## config.mk

```make
export PLATFORM = ihp-sg13g2
export DESIGN_NAME = cfg_bank_arbiter
export DESIGN_NICKNAME = d
export VERILOG_FILES = /design/src/rtl/cfg_bank_pkg.sv /design/src/rtl/cfg_bank_arbiter_rr.sv /design/src/rtl/cfg_bank_arbiter.sv
export SDC_FILE = /design/constraint.sdc
export NUM_CORES = 1
export LEC_CHECK = 0
export ABC_CLOCK_PERIOD_IN_PS = 1600
export BUFFER_PORTS_ARGS = -buffer_cell sg13g2_buf_2
export CAP_MARGIN = 5
export CORE_UTILIZATION = 36
export CTS_CLUSTER_SIZE = 6
export DETAILED_ROUTE_END_ITERATION = 10
export SYNTH_ARGS = -nofsm -noshare
export SYNTH_HDL_FRONTEND = slang
export SYNTH_SLANG_ARGS = --single-unit
```

## constraint.sdc

```tcl
create_clock -name clk -period 1.6 [get_ports clk]
set_input_delay 0.16 -clock clk [delete_from_list [all_inputs] [get_ports clk]]
set_output_delay 0.16 -clock clk [all_outputs]
set_load 0.01 [all_outputs]
```

## src/rtl/cfg_bank_pkg.sv

```systemverilog
`default_nettype none
// ============================================================================
// Module      : cfg_bank_pkg
// Description : Shared definitions for the configuration-bank arbiter:
//               register map, FSM state encoding and register reset value.
// Revision    : 1.0 - initial release
// ============================================================================
package cfg_bank_pkg;

    // Register map of the output/PWM configuration bank
    localparam int ADDR_OUT_LO = 0;   // output enables [7:0]
    localparam int ADDR_OUT_HI = 1;   // output enables [15:8]
    localparam int ADDR_PWM_LO = 2;   // PWM enables [7:0]
    localparam int ADDR_PWM_HI = 3;   // PWM enables [15:8]
    localparam int ADDR_DUTY   = 4;   // PWM duty cycle
    localparam int NUM_REGS    = 5;

    localparam logic [7:0] REG_RST_VAL = 8'h00;

    typedef enum logic [0:0] {
        ST_IDLE  = 1'b0,
        ST_WRITE = 1'b1
    } state_e;

endpackage
`default_nettype wire

```

## src/rtl/cfg_bank_arbiter_rr.sv

```systemverilog
`default_nettype none
// ============================================================================
// Module      : rr_arbiter
// Description : Purely combinational round-robin arbiter. Searches upward
//               from ptr_i (with wrap) and grants the first active request.
// Ports       : req_i      request vector
//               ptr_i      highest-priority index
//               gnt_o      one-hot grant
//               gnt_idx_o  binary index of the granted requester
//               any_o      at least one request active
// Revision    : 1.0 - initial release
// ============================================================================
module rr_arbiter
    import cfg_bank_pkg::*;
#(
    parameter int NUM_REQ = 2,
    parameter int PTR_W   = $clog2(NUM_REQ)
) (
    input  logic [NUM_REQ-1:0] req_i,
    input  logic [PTR_W-1:0]   ptr_i,
    output logic [NUM_REQ-1:0] gnt_o,
    output logic [PTR_W-1:0]   gnt_idx_o,
    output logic               any_o
);

    logic [PTR_W-1:0] idx;

    always_comb begin
        gnt_o     = '0;
        gnt_idx_o = '0;
        any_o     = 1'b0;
        idx       = '0;
        // Offset k = 0 is the pointer itself, so the first hit is the winner
        for (int k = 0; k < NUM_REQ; k++) begin
            idx = PTR_W'((int'(ptr_i) + k) % NUM_REQ);
            if (!any_o && req_i[idx]) begin
                gnt_o[idx] = 1'b1;
                gnt_idx_o  = idx;
                any_o      = 1'b1;
            end
        end
    end

endmodule
`default_nettype wire

```

## src/rtl/cfg_bank_arbiter.sv

```systemverilog
`default_nettype none
// ============================================================================
// Module      : cfg_bank_arbiter
// Description : Serialises writes from NUM_REQ requesters into the 5-register
//               output/PWM configuration bank with round-robin fairness and
//               drives the bank contents to the PWM/output stage.
//               Optional feature macro: CFG_SHADOW_EN (writes land in shadow
//               registers, copied to the live outputs on apply_i).
// Ports       : clk/rst                   clock, synchronous active-high reset
//               req_valid/ready/addr/data per-requester write handshake
//               apply_i                   shadow-to-live strobe
//               en_reg_* / pwm_duty_cycle live register outputs
//               busy_o, err_o, last_src_o status
// Revision    : 1.0 - initial release
// ============================================================================
module cfg_bank_arbiter
    import cfg_bank_pkg::*;
#(
    parameter int NUM_REQ = 2,
    parameter int ADDR_W  = 7,
    parameter int DATA_W  = 8
) (
    input  logic                       clk,
    input  logic                       rst,
    input  logic [NUM_REQ-1:0]         req_valid,
    output logic [NUM_REQ-1:0]         req_ready,
    input  logic [NUM_REQ*ADDR_W-1:0]  req_addr,
    input  logic [NUM_REQ*DATA_W-1:0]  req_data,
    input  logic                       apply_i,
    output logic [7:0]                 en_reg_out_7_0,
    output logic [7:0]                 en_reg_out_15_8,
    output logic [7:0]                 en_reg_pwm_7_0,
    output logic [7:0]                 en_reg_pwm_15_8,
    output logic [7:0]                 pwm_duty_cycle,
    output logic                       busy_o,
    output logic                       err_o,
    output logic [$clog2(NUM_REQ)-1:0] last_src_o
);

    localparam int PTR_W = $clog2(NUM_REQ);

    state_e              state_q, state_d;
    logic [PTR_W-1:0]    ptr_q, ptr_d;
    logic [PTR_W-1:0]    src_q;
    logic [PTR_W-1:0]    last_src_q, last_src_d;
    logic [ADDR_W-1:0]   hold_addr_q;
    logic [DATA_W-1:0]   hold_data_q;

    logic [NUM_REQ-1:0]  gnt;
    logic [PTR_W-1:0]    gnt_idx;
    logic                gnt_any;
    logic                capture;
    logic                wr_en;
    logic                mapped;
    logic [NUM_REGS-1:0] sel;

    logic [DATA_W-1:0]   bank_q [NUM_REGS];
    logic [DATA_W-1:0]   bank_d [NUM_REGS];
    logic [DATA_W-1:0]   live   [NUM_REGS];

    rr_arbiter #(
        .NUM_REQ (NUM_REQ),
        .PTR_W   (PTR_W)
    ) u_rr (
        .req_i     (req_valid),
        .ptr_i     (ptr_q),
        .gnt_o     (gnt),
        .gnt_idx_o (gnt_idx),
        .any_o     (gnt_any)
    );

    // Full-width address decode: upper address bits must be zero to hit
    always_comb begin
        sel = '0;
        for (int r = 0; r < NUM_REGS; r++) begin
            sel[r] = (hold_addr_q == ADDR_W'(r));
        end
        mapped = |sel;
    end

    // ------------------------------------------------------------------------
    // FSM: next state and outputs
    // ------------------------------------------------------------------------
    always_comb begin
        state_d    = state_q;
        ptr_d      = ptr_q;
        last_src_d = last_src_q;
        req_ready  = '0;
        capture    = 1'b0;
        wr_en      = 1'b0;
        busy_o     = 1'b0;
        err_o      = 1'b0;
        case (state_q)
            ST_IDLE: begin
                if (gnt_any) begin
                    req_ready = gnt;
                    capture   = 1'b1;
                    state_d   = ST_WRITE;
                end
            end
            ST_WRITE: begin
                busy_o     = 1'b1;
                wr_en      = mapped;
                err_o      = !mapped;
                last_src_d = src_q;
                ptr_d      = (int'(src_q) == NUM_REQ - 1) ? '0 : src_q + 1'b1;
                state_d    = ST_IDLE;
            end
            default: state_d = ST_IDLE;
        endcase
    end

    always_ff @(posedge clk) begin
        if (rst) begin
            state_q     <= ST_IDLE;
            ptr_q       <= '0;
            last_src_q  <= '0;
            src_q       <= '0;
            hold_addr_q <= '0;
            hold_data_q <= '0;
        end else begin
            state_q    <= state_d;
            ptr_q      <= ptr_d;
            last_src_q <= last_src_d;
            if (capture) begin
                src_q       <= gnt_idx;
                hold_addr_q <= req_addr[int'(gnt_idx)*ADDR_W +: ADDR_W];
                hold_data_q <= req_data[int'(gnt_idx)*DATA_W +: DATA_W];
            end
        end
    end

    // ------------------------------------------------------------------------
    // Written bank (shadow copy when the shadow feature is built, otherwise
    // the live registers themselves)
    // ------------------------------------------------------------------------
    always_comb begin
        for (int r = 0; r < NUM_REGS; r++) begin
            bank_d[r] = bank_q[r];
            if (wr_en && sel[r]) begin
                bank_d[r] = hold_data_q;
            end
        end
    end

    always_ff @(posedge clk) begin
        if (rst) begin
            for (int r = 0; r < NUM_REGS; r++) begin
                bank_q[r] <= DATA_W'(REG_RST_VAL);
            end
        end else begin
            for (int r = 0; r < NUM_REGS; r++) begin
                bank_q[r] <= bank_d[r];
            end
        end
    end

`ifdef CFG_SHADOW_EN
    logic [DATA_W-1:0] live_q [NUM_REGS];

    // Loading from bank_d forwards a write landing on the same edge as apply_i
    always_ff @(posedge clk) begin
        if (rst) begin
            for (int r = 0; r < NUM_REGS; r++) begin
                live_q[r] <= DATA_W'(REG_RST_VAL);
            end
        end else if (apply_i) begin
            for (int r = 0; r < NUM_REGS; r++) begin
                live_q[r] <= bank_d[r];
            end
        end
    end

    always_comb begin
        for (int r = 0; r < NUM_REGS; r++) begin
            live[r] = live_q[r];
        end
    end
`else
    logic apply_unused;
    assign apply_unused = apply_i;

    always_comb begin
        for (int r = 0; r < NUM_REGS; r++) begin
            live[r] = bank_q[r];
        end
    end
`endif

    assign en_reg_out_7_0  = live[ADDR_OUT_LO];
    assign en_reg_out_15_8 = live[ADDR_OUT_HI];
    assign en_reg_pwm_7_0  = live[ADDR_PWM_LO];
    assign en_reg_pwm_15_8 = live[ADDR_PWM_HI];
    assign pwm_duty_cycle  = live[ADDR_DUTY];
    assign last_src_o      = last_src_q;

endmodule
`default_nettype wire
```

======== Word level (Yosys, flattened, before mapping) ========
Memory sizes are Yosys's and may differ from the RTL's.
Cells that the tools add are included.
Widths: inputs -> output; s select.
storage, ports and cells
  register bits after elaboration ......... 19
  memory bits (writable) .................. 40
  bits of input ports ..................... 35
  output and inout port bits .............. 45
  word-level logic and storage cells ...... 75
  memories ................................ 1
cells by class
  add/subtract/negate cells ............... 2
  multiply operators ...................... 1
  order comparisons ....................... 4
  equal/unequal tests ..................... 4
  shift operators ......................... 2
  mux-type cells .......................... 36
  bitwise gates (word level) .............. 7
  reduce and logical (&&, ||, !) cells .... 12
memory list
  name    words  bits a word  read ports  clocked after memory_dff  wr ports  RTL line                text
  bank_q  5      8            5           0                         5         cfg_bank_arbiter.sv:57  logic [DATA_W-1:0] bank_q [NUM_REGS];
operator list
  kind                 number
  $mux 8               10
  $mux 1               19
  $shiftx 16x5->8      1
  $eq 7x2->1 const B   2
  $shiftx 14x5->7      1
  $logic_and 1x1->1    8
  $mux 2               4
  $eq 7x1->1 const B   1
  $eq 7x3->1 const B   1
  $logic_not 7->1      1
  $or 1x1->1           5
  $reduce_or 5->1      1
  $lt 1x2->1 const B   2
  $mul 1x3->4 const B  1
  $add 1x1->1 const B  2
  $demux 1 s1          2
  $ge 1x1->1 const B   2
  $logic_not 1->1      2
  $or 2x2->2           1
  $pmux 1 s2           1
  $not 1->1            1

======== Longest topological paths before layout ========
Gate-level depths: netlist (run 1).
  depth in word-level cells ............... 9
  depth in mapped cells ................... 5
  depth with buffers taken out ............ 3

======== By module ========
A second synthesis (run 1) with hierarchy kept.
second synthesis, totals
  cells, all modules ...................... 263
  area total of the unflattened synthesis .. 5214.6 sq um
modules (own cells, without submodules)
  module            times used  cells an instance  area an instance (sq um)  sequential area each (sq um)
  cfg_bank_arbiter  1           257                5165.6                    2890.3
  rr_arbiter        1           6                  49.0                      0.0

======== Least setup slack after synthesis (run 1) ========
Ideal clock, no wire load.
  path kind ............................... register -> register
  start ................................... register hold_addr_q[3]
  end ..................................... memory bank_q[3][0], in the netlist bank_q[0][24]
  setup time .............................. 118 ps
  arrival time ............................ 794 ps
  data required time ...................... 1482 ps
  path slack .............................. 688 ps
  stages on the path, launching flop included .. 5
  buffers on the path ..................... 1
  period minus slack after synthesis ...... 912 ps
  cell sequence ........................... dfrbpq_1 -> nor4_2 -> nand4_1 -> buf_4 -> mux2_1
RTL lines
  what                    RTL line                 text
  start, declared         cfg_bank_arbiter.sv:46   logic [ADDR_W-1:0] hold_addr_q;
  start signal, assigned  cfg_bank_arbiter.sv:127  hold_addr_q <= req_addr[int'(gnt_idx)*ADDR_W +: ADDR_W];
  end, declared           cfg_bank_arbiter.sv:57

======== Worst setup path in the final report (run 1) ========
  start ................................... register hold_addr_q[3]
  end ..................................... output err_o
on the way
  word-level cells in the longest chain between the ends .. 4
  elaborated cells on any way between the ends .. 8
  classes of those cells .................. eq/ne: 4; mux: 1; reduce/logical: 3
ends and longest elaborated chain
  what                                      RTL line                 text
  $eq 7x1->1, or another cell as far along  cfg_bank_arbiter.sv:76   sel[r] = (hold_addr_q == ADDR_W'(r));
  $reduce_or 5->1 *                         cfg_bank_arbiter.sv:78   mapped = |sel;
  $logic_not 1->1 *                         cfg_bank_arbiter.sv:104  err_o = !mapped;
  $mux 1 *                                  cfg_bank_arbiter.sv:93   case (state_q)
  end, declared                             cfg_bank_arbiter.sv:36   output logic err_o,
Every way passes the cells marked *; elsewhere a longest branch is shown, timed or not.

==> flow_summary.yaml, run 1 <==
synth:
  yosysTopAreaCell: "dfrbpq_1"
  ys_top_cells_by_area: "dfrbpq_1 (54%), mux2_1 (14%), a221oi_1 (8.2%)"
  synth_most_common_cell: "dfrbpq_1"
  netlist_top_cells_count: "dfrbpq_1 (59), nor2b_1 (41), mux2_1 (40), a221oi_1 (30)"
  syn_area_um2: 5330
  postSynthAreaPerCell_um2: 19.1
  yosysTopAreaCellShare_pct: 54.2
  ys_types: 19
  ys_ff_latch: 59
  syn_inst: 279
  synth.yosys.seq_area_share_pct: 54.2
  yosys_most_used_dff: "dfrbpq_1"
  ys.warnings.count: 2
sta:
  hold_viol_final: 0
  slew_headroom_pct: 87.4
  period_needed_ns: 1.20
  clock_skew_ns: 0.00964
  rsz0062_at_grt: "no"
  tightest_slew_ns: 0.317
  drv_slew: 0
  fmax_mhz: 833
  drv_fanout: 1
  fin_crit_sh_pct: 75.0
  setup_viol: 0
  finalSetupTns_ns: 0
final_layout:
  drive_gt1_share_pct: 21.6
  nNetsFinal: 481
  finalInstanceArea_um2: 6970
  antenna_cells: 0
  stdcell_count: 449
  syn_to_final_growth_pct: 30.8
placement:
  placed_area_um2: 6470
  gp_congestion: 0.538
  numPortBuffers: 78
  dpl.cell_count: 422
  dp_hpwl_mm: 8.50
worst_hold_path:
  hp-class: "in -> reg"
run:
  maxCapViolCount: 0
routing:
  detail-route-antenna-nets: 0
  drtPass1Iterations: 4
  vias: 2309
  avgRoutedWirePerCell_um: 24.0
  drt_drc_violations_left: 0
  via_per_inst: 5.14
  wl_mm: 10.8
  drtIter0Drc: 121
cts:
  cts.sink_count: 59
  cts_tree: "done"
  clk_pin_slew_ns: 0.03
  cts_buffers: 17
  insertion_delay_ns: 0.34
  ctsHtreeMaxLevel: 4
  cts-root-buf: "buf_4"
  cts_buffer_depth: 2
  cts_resized: 0
floorplanning:
  fp.dieH_um: 157
  io_pins: 80
  start_util_pct: 37.6
  core_area_um2: 14200
  taps: 0
  die_x_um: 157
  row_count: 31
  design.die.area_um2: 24600
worst_setup_path:
  critPathKind: "reg -> out"
  required_ns: 1.44
  slowest_stage: "nor4_2"
  worst_setup_path_end_kind: "output pin"
  start_kind: "flip-flop"
  critical-path-max-stage-delay_ns: 0.29
  path_max_fanout: 6
  worstPathArrival_ns: 1.04
  worstPathCellList: "nor4_2 > a21oi_1 > buf_2"
power:
  leakage_nw: 483
  powerDensity_nw_per_um2: 503
  irDropWorstVdd_mv: 5.06
global_routing:
  grt_max_degree: 17
  grt_overflow: 0
  grt_pass1_vias: 2602
  antenna_found_initial: 0
  track_usage_pct: 6.22
  grt_pass1_wl_mm: 16.6
outcome:
  status: "finished, violations left"
  violations: "max-fanout violations"
-- cells in the final DEF (no fill, tap or decap), drive strengths merged --
| cell type | n |
|---|---|
| nor2 | 12 |
| and2 | 15 |
| nand2b | 2 |
| tiehi | 59 |
| dlygate4sd3 | 5 |
| inv | 24 |
| o21ai | 18 |
| nand2 | 4 |
| a21oi | 5 |
| nor2b | 42 |
| a221oi | 30 |
| dfrbpq | 59 |
| mux2 | 40 |
| buf | 127 |
| nand3 | 1 |
| nor4 | 1 |
| nand4 | 5 |
-- cells by family (layout without fill, tap and decap cells) --
family	count (synthesis)	count (layout)	share of synthesized area [%]
buf+inv	44	156	6.06
mux	40	40	13.6
other cells	1	59	0.136
simple gates	82	82	13.9
compound gates	53	53	12.1
flops	59	59	54.2
-- timing repair --
action / 4_1_cts / 5_1_grt
hold buffers: 0 / 5
setup buffers: 0 / 0
hold endpoints to repair: 0 / 5
-- per-layer routing --
| layer | vias to the layer above | wire, um | GRT usage (%) |
|---|---|---|---|
| Metal1 | 1307 | - | - |
| Metal3 | 17 | 5270 | 11.2 |
| Metal2 | 985 | 5440 | 13.9 |
| Metal5 | - | 0 | 0 |
| Metal4 | 0 | 59 | 0 |
-- metrics by stage --
step / power, mW / hold slack (ns) / worst slack (ns) / util [%]
finish: 3.51 / 0.0182 / 0.399 / 49.2
global route: 3.64 / 0.000803 / 0.294 / 49.2
CTS: 3.53 / 0.00213 / 0.376 / 48.6
detailed placement: 2.34 / 0.305 / 0.414 / 45.7
global placement: 2.33 / 0.293 / 0.446 / 45.7
floorplan: 2.25 / 0.278 / 0.688 / -
-- worst max-delay path, delay by kind of cell (launching register included) --
kind	cells	cell delay [ns]
AO/OA/AOI/OAI	1	0.12
buffers and inverters	1	0.11
flip-flops	1	0.19
AND/OR/NAND/NOR	1	0.29
-- final cells by class --
cell class                 count  area [um^2]
sequential                    59         2890
multi-input combinational    175         2110
clock buffer                  17          392
fill                         858         7200
tie                           59          428
clock inverter                 5         27.2
timing repair buffer         115         1020
inverter                      19          103
-- power by group --
group | internal (mW) | switching (mW) | total, mW
clock network | 0.761 | 0.424 | 1.19
logic | 0.105 | 0.145 | 0.249
registers | 2.06 | 0.0185 | 2.07
total | 2.92 | 0.587 | 3.51
-- registers in the layout, indices dropped and copies added (netlist names) --
register	count
bank_q	40
hold_data_q	8
hold_addr_q	7
last_src_o	1
ptr_q	1
src_q	1
state_q	1
-- worst paths after layout --
path / cells past startpoint / endpoint / startpoint / slack (ns)
worst max-delay path: 3 / err_o / hold_addr_q[3] / 0.40
worst min-delay path: 3 / hold_addr_q[3] / req_addr[3] / 0.02
worst max register to register: 4 / bank_q[0][8] / hold_addr_q[3] / 0.43
worst min register to register: 2 / hold_data_q[6] / hold_data_q[6] / 0.31
(Power assumes the default switching activity.)
==> run 2: changes to the inputs <==
--- a/config.mk
+++ b/config.mk
@@ -5,7 +5,7 @@
 export SDC_FILE = /design/constraint.sdc
 export NUM_CORES = 1
 export LEC_CHECK = 0
-export ABC_CLOCK_PERIOD_IN_PS = 1600
+export ABC_CLOCK_PERIOD_IN_PS = 1000
 export BUFFER_PORTS_ARGS = -buffer_cell sg13g2_buf_2
 export CAP_MARGIN = 5
 export CORE_UTILIZATION = 36
==> constraint.sdc (replaced) <==
create_clock -name clk -period 1 [get_ports clk]
set_input_delay 0.1 -clock clk [delete_from_list [all_inputs] [get_ports clk]]
set_output_delay 0.1 -clock clk [all_outputs]
set_load 0.01 [all_outputs]
==> run 2 against run 1 <==
Against the previous run:
- the run ends with max-fanout violations, negative setup slack unresolved
- sequential power up 60%
- register-to-register slack worse by 0.45 ns
- sequential share of layout area down 1.7 points
- combinational power grew 84%
- power increased by 62%
- die area unchanged
- clock-buffer cell count unchanged
- clock power is 61% higher
- largest cell class unchanged
- highest routed layer unchanged
==> flow_summary.yaml, run 2 (synthesized netlist as in run 1, its figures left out) <==
outcome:
  status: "finished, violations left"
  violations: "max-fanout violations, negative setup slack"
sta:
  fmax_mhz: 966
  rsz0062_at_grt: "yes"
  drv_slew: 0
  hold_viol_final: 0
  tightest_slew_ns: 0.354
  fin_ws_ns: -0.0349
  setup_viol: 9
  clock_skew_ns: 0.00595
  period_needed_ns: 1.03
  fin_crit_sh_pct: 103
  drv_fanout: 1
  slew_headroom_pct: 85.9
final_layout:
  syn_to_final_growth_pct: 36.8
  antenna_cells: 0
  largest_reg_flops: 40
  final_common_cell: "buf_2"
  top_regs: "bank_q (40), hold_data_q (8), hold_addr_q (7)"
  layout_common_cells: "buf_2 (86), tiehi (59), dfrbpq_1 (56), nor2b_1 (41), mux2_1 (40)"
  nNetsFinal: 501
  drive_gt1_share_pct: 24.7
  final_util_pct: 51.4
  regMostFlops: "bank_q"
  n_fill_cell: 823
cts:
  cts_tree: "done"
  cts.sink_count: 59
  clk_pin_slew_ns: 0.03
  insertion_delay_ns: 0.33
  cts-root-buf: "buf_4"
  cts_buffers: 17
  ctsHtreeMaxLevel: 4
  cts_buffer_depth: 2
routing:
  drt_drc_violations_left: 0
  drtPass1Iterations: 4
  drtIter0Drc: 131
  detail-route-antenna-nets: 0
  avgRoutedWirePerCell_um: 23.4
  via_per_inst: 5.14
  vias: 2411
  wl_mm: 11.0
floorplanning:
  core_area_um2: 14200
  fp.dieH_um: 157
  row_count: 31
  die_x_um: 157
  start_util_pct: 37.6
  taps: 0
  design.die.area_um2: 24600
  io_pins: 80
global_routing:
  grt_overflow: 0
  grt_max_degree: 17
  grt_pass1_vias: 2620
  antenna_found_initial: 0
  track_usage_pct: 6.36
  grt_pass1_wl_mm: 16.9
worst_setup_path:
  crit_start: "hold_addr_q[6]"
  worst_setup_path_end_kind: "output pin"
  start_kind: "flip-flop"
  critPathKind: "reg -> out"
  path_max_fanout: 6
  timing.rr.start: "hold_addr_q[6]"
  required_ns: 0.90
  worstPathArrival_ns: 0.93
placement:
  numPortBuffers: 78
  gp_congestion: 0.538
  dp_hpwl_mm: 8.51
  dp_slack_ns: -0.0183
worst_hold_path:
  worstHoldStart: "req_valid[0]"
  hp-class: "in -> reg"
run:
  maxCapViolCount: 0
power:
  irDropWorstVdd_mv: 9.23
  powerDensity_nw_per_um2: 781
  leakage_nw: 473
## run 2: final cells by class
class / count / area [um^2] / share of cell area, %
Clock buffer: 17 / 392 / 5.37
Clock inverter: 5 / 27.2 / 0.373
Inverter: 19 / 109 / 1.49
Multi-Input combinational cell: 175 / 2120 / 29.0
Sequential cell: 59 / 2900 / 39.7
Tie cell: 59 / 428 / 5.87
Timing Repair Buffer: 135 / 1320 / 18.2
## run 2: worst paths after layout
check                    to  slack [ns]  cells past startpoint
max reg2reg   bank_q[0][37]       -0.02                      6
min                   src_q        0.07                      4
max                   err_o       -0.03                      4
min reg2reg  hold_data_q[2]        0.31                      2
## run 2: worst max-delay path, cell delays in order (launching register included)
cell      delay, ns
dfrbpq_1       0.18
nor4_2         0.13
buf_2          0.13
a21oi_2        0.07
buf_2          0.09
## run 2: power breakdown
group          switching [mW]  total, mW  internal [mW]
registers              0.0272       3.32           3.29
logic                   0.247      0.459          0.212
clock network           0.697       1.92           1.22
## run 2: stage by stage
stage / power, mW / hold WS [ns] / instance area, um^2 / TNS [ns] / instances
2_1_floorplan: 3.60 / 0.218 / 5750 / 0 / 337
3_3_place_gp: 3.75 / 0.288 / 6570 / -0.0511 / 427
3_5_place_dp: 3.76 / 0.293 / 6570 / -0.0837 / 427
4_1_cts: 5.72 / 0.0521 / 7260 / -0.462 / 466
5_1_grt: 5.90 / 0.0776 / 7290 / -2.41 / 469
6_report: 5.69 / 0.0682 / 7290 / -0.183 / 469
## run 2: what timing repair did
item / CTS / global route
setup buffers: 3 / 3
cloned: 0 / 0
pin swaps: 4 / 2
setup endpoints to repair: 31 / 44
hold endpoints to repair: 15 / 0
resized for setup: 4 / 2
hold buffers: 15 / 0
## run 2: per-layer routing
metal   GRT usage (%)  vias to the layer above  wire length [um]
Metal1              -                     1346                 -
Metal3           11.1                        7              5440
Metal5              0                        -                 0
Metal4              0                        0                38
Metal2           14.7                     1058              5520
==> run 3: changes to the inputs <==
--- a/config.mk
+++ b/config.mk
@@ -5,6 +5,7 @@
 export SDC_FILE = /design/constraint.sdc
 export NUM_CORES = 1
 export LEC_CHECK = 0
+export ABC_AREA = 0
 export ABC_CLOCK_PERIOD_IN_PS = 1000
 export BUFFER_PORTS_ARGS = -buffer_cell sg13g2_buf_2
 export CAP_MARGIN = 5
@@ -13,4 +14,5 @@
 export DETAILED_ROUTE_END_ITERATION = 10
 export SYNTH_ARGS = -nofsm -noshare
 export SYNTH_HDL_FRONTEND = slang
+export SYNTH_HIERARCHICAL = 1
 export SYNTH_SLANG_ARGS = --single-unit
==> run 3 against run 2 <==
Against the previous run:
- the run still ends with max-fanout violations, negative setup slack unresolved
- utilization down 2.5 points
- power decreased by 1.4%
- via count shrank 13%
- non-clock buffer count is 26 lower
- clock power hardly changed
- sequential power barely moved
- clock skew shrank 0.0040 ns
- first-iteration DRC count fell by 31%
==> flow_summary.yaml, run 3 <==
outcome:
  status: "finished, violations left"
  violations: "max-fanout violations, negative setup slack"
sta:
  fin_ws_ns: -0.0137
  fmax_mhz: 987
  clock_skew_ns: 0.00192
  drv_fanout: 1
  period_needed_ns: 1.01
  fin_crit_sh_pct: 101
  rsz0062_at_grt: "yes"
  slew_headroom_pct: 87.5
  drv_slew: 0
  hold_viol_final: 0
  tightest_slew_ns: 0.312
  finalSetupTns_ns: -0.0137
  setup_viol: 1
synth:
  ys_ff_latch: 59
  yosys_most_used_dff: "dfrbpq_1"
  syn_area_um2: 5210
  ys_types: 21
  ys.warnings.count: 5
  netlist_top_cells_count: "dfrbpq_1 (59), mux2_1 (55), nor2b_1 (52), nor2_1 (33), nor3_1 (15)"
  postSynthAreaPerCell_um2: 19.8
  synth_most_common_cell: "dfrbpq_1"
  synth.yosys.seq_area_share_pct: 55.4
  yosysTopAreaCell: "dfrbpq_1"
  yosysTopAreaCellShare_pct: 55.4
  ys_top_cells_by_area: "dfrbpq_1 (55%), mux2_1 (19%), nor2b_1 (9.0%)"
  syn_inst: 263
global_routing:
  antenna_found_initial: 0
  grt_max_degree: 17
  grt_pass1_wl_mm: 14.8
  grt_overflow: 0
  grt_pass1_vias: 2333
  track_usage_pct: 5.56
floorplanning:
  start_util_pct: 37.1
  design.die.area_um2: 24100
  fp.dieH_um: 155
  die_x_um: 155
  row_count: 31
  io_pins: 80
  core_area_um2: 14100
  taps: 0
final_layout:
  multi_input_area_um2: 2110
  drive_gt1_share_pct: 27.6
  largest_reg_flops: 40
  regMostFlops: "bank_q"
  nNetsFinal: 463
  n_fill_cell: 815
  syn_to_final_growth_pct: 32.1
  top_regs: "bank_q (40), hold_data_q (8), hold_addr_q (7)"
  layout_common_cells: "buf_2 (86), tiehi (59), mux2_1 (55), dfrbpq_1 (54), nor2b_1 (51)"
  regArea_um2: 2900
  final_common_cell: "buf_2"
  antenna_cells: 0
power:
  total_power_mw: 5.62
  p_sw_share_pct: 16.0
  clockPowerShare_pct: 33.6
  power_switching_mw: 0.901
  irDropWorstVdd_mv: 18.9
  powerDensity_nw_per_um2: 816
  leakage_nw: 490
  combPwrFrac_pct: 7.2
  seqPwrFrac_pct: 59.2
  power.internal_mw: 4.72
placement:
  dp_hpwl_mm: 7.44
  numPortBuffers: 78
  gp_congestion: 0.539
worst_hold_path:
  hp-class: "in -> reg"
  worstHoldStart: "req_data[3]"
routing:
  routed-wl-metal3_mm: 4.58
  detail-route-antenna-nets: 0
  drtPass1Iterations: 4
  wl_mm: 9.45
  metal4_length_um: 70
  drtIter0Drc: 91
  via_per_inst: 4.84
  vias: 2088
  drt_drc_violations_left: 0
  wl_metal2_mm: 4.80
  avgRoutedWirePerCell_um: 21.9
cts:
  cts_buffer_depth: 2
  clk_pin_slew_ns: 0.03
  cts-root-buf: "buf_4"
  cts_buffers: 17
  cts_hold_buf: 0
  insertion_delay_ns: 0.32
  cts_tree: "done"
  cts.sink_count: 59
  ctsHtreeMaxLevel: 4
worst_setup_path:
  worstPathCellList: "nand2b_1 > and2_2 > buf_8 > and2_1 > buf_2"
  start_kind: "flip-flop"
  path_max_fanout: 2
  slowest_stage: "dfrbpq_2"
  worstPathArrival_ns: 0.91
  required_ns: 0.90
  worst_setup_path_end_kind: "output pin"
  timing.rr.start: "ptr_q"
  crit_start: "ptr_q"
  critical-path-max-stage-delay_ns: 0.18
  critPathKind: "reg -> out"
run:
  maxCapViolCount: 0
## run 3: critical path, delay by kind of cell (launching register included)
kind / cells / cell delay, ns
DFF: 1 / 0.18
and+or+nand+nor: 3 / 0.26
buffers and inverters: 2 / 0.15
## run 3: through the flow
step / util [%] / hold WS (ns) / instances / worst slack, ns / cell area [um^2]
2_1_floorplan: - / 0.273 / 321 / 0.0437 / 5640
3_3_place_gp: 45.4 / 0.297 / 403 / 0.0396 / 6390
3_5_place_dp: 45.4 / 0.302 / 403 / 0.0376 / 6390
4_1_cts: 48.9 / 0.0573 / 431 / -0.0335 / 6870
5_1_grt: 49.0 / 0.0571 / 431 / -0.0941 / 6890
6_report: 49.0 / 0.0677 / 431 / -0.0137 / 6890
## run 3: area by class of cell
cell class / instances / area share [%]
inverters: 1 / 0.0790
clock buffers: 17 / 5.69
tie cells: 59 / 6.22
clock inverters: 5 / 0.395
multi-input cells: 181 / 30.6
repair buffers: 109 / 14.9
flip-flops and latches: 59 / 42.1
## run 3: cells by family after synthesis
logic type      synth area share, %
simple gates                   20.3
flops                          55.4
mux                            19.1
buf+inv                        4.18
compound gates                0.870
other cells                   0.139
## run 3: final timing paths
path	endpoint	slack (ns)	depth (start not counted)
max	req_ready[1]	-0.01	5
min	hold_data_q[3]	0.07	4
max reg2reg	hold_addr_q[0]	0.02	7
min reg2reg	last_src_o	0.31	2
## run 3: power groups by stage
stage               Combinational (mW)  Clock (mW)  Sequential [mW]
floorplan                        0.262           0             3.34
global placement                 0.384           0             3.35
finish                           0.407        1.89             3.32
detailed placement               0.389           0             3.35
CTS                              0.405        1.93             3.32
global route                     0.458        2.05             3.33
## run 3: what timing repair did
action	CTS	global route
cloned	0	0
setup buffers	6	0
pin swaps	2	5
gates resized for setup	8	6
setup endpoints to repair	3	46
## run 3: routing by layer
metal	global-route usage [%]	part of all wire, %
Metal4	0	0.74
Metal3	9.80	48
Metal5	0	0
Metal2	12.7	51
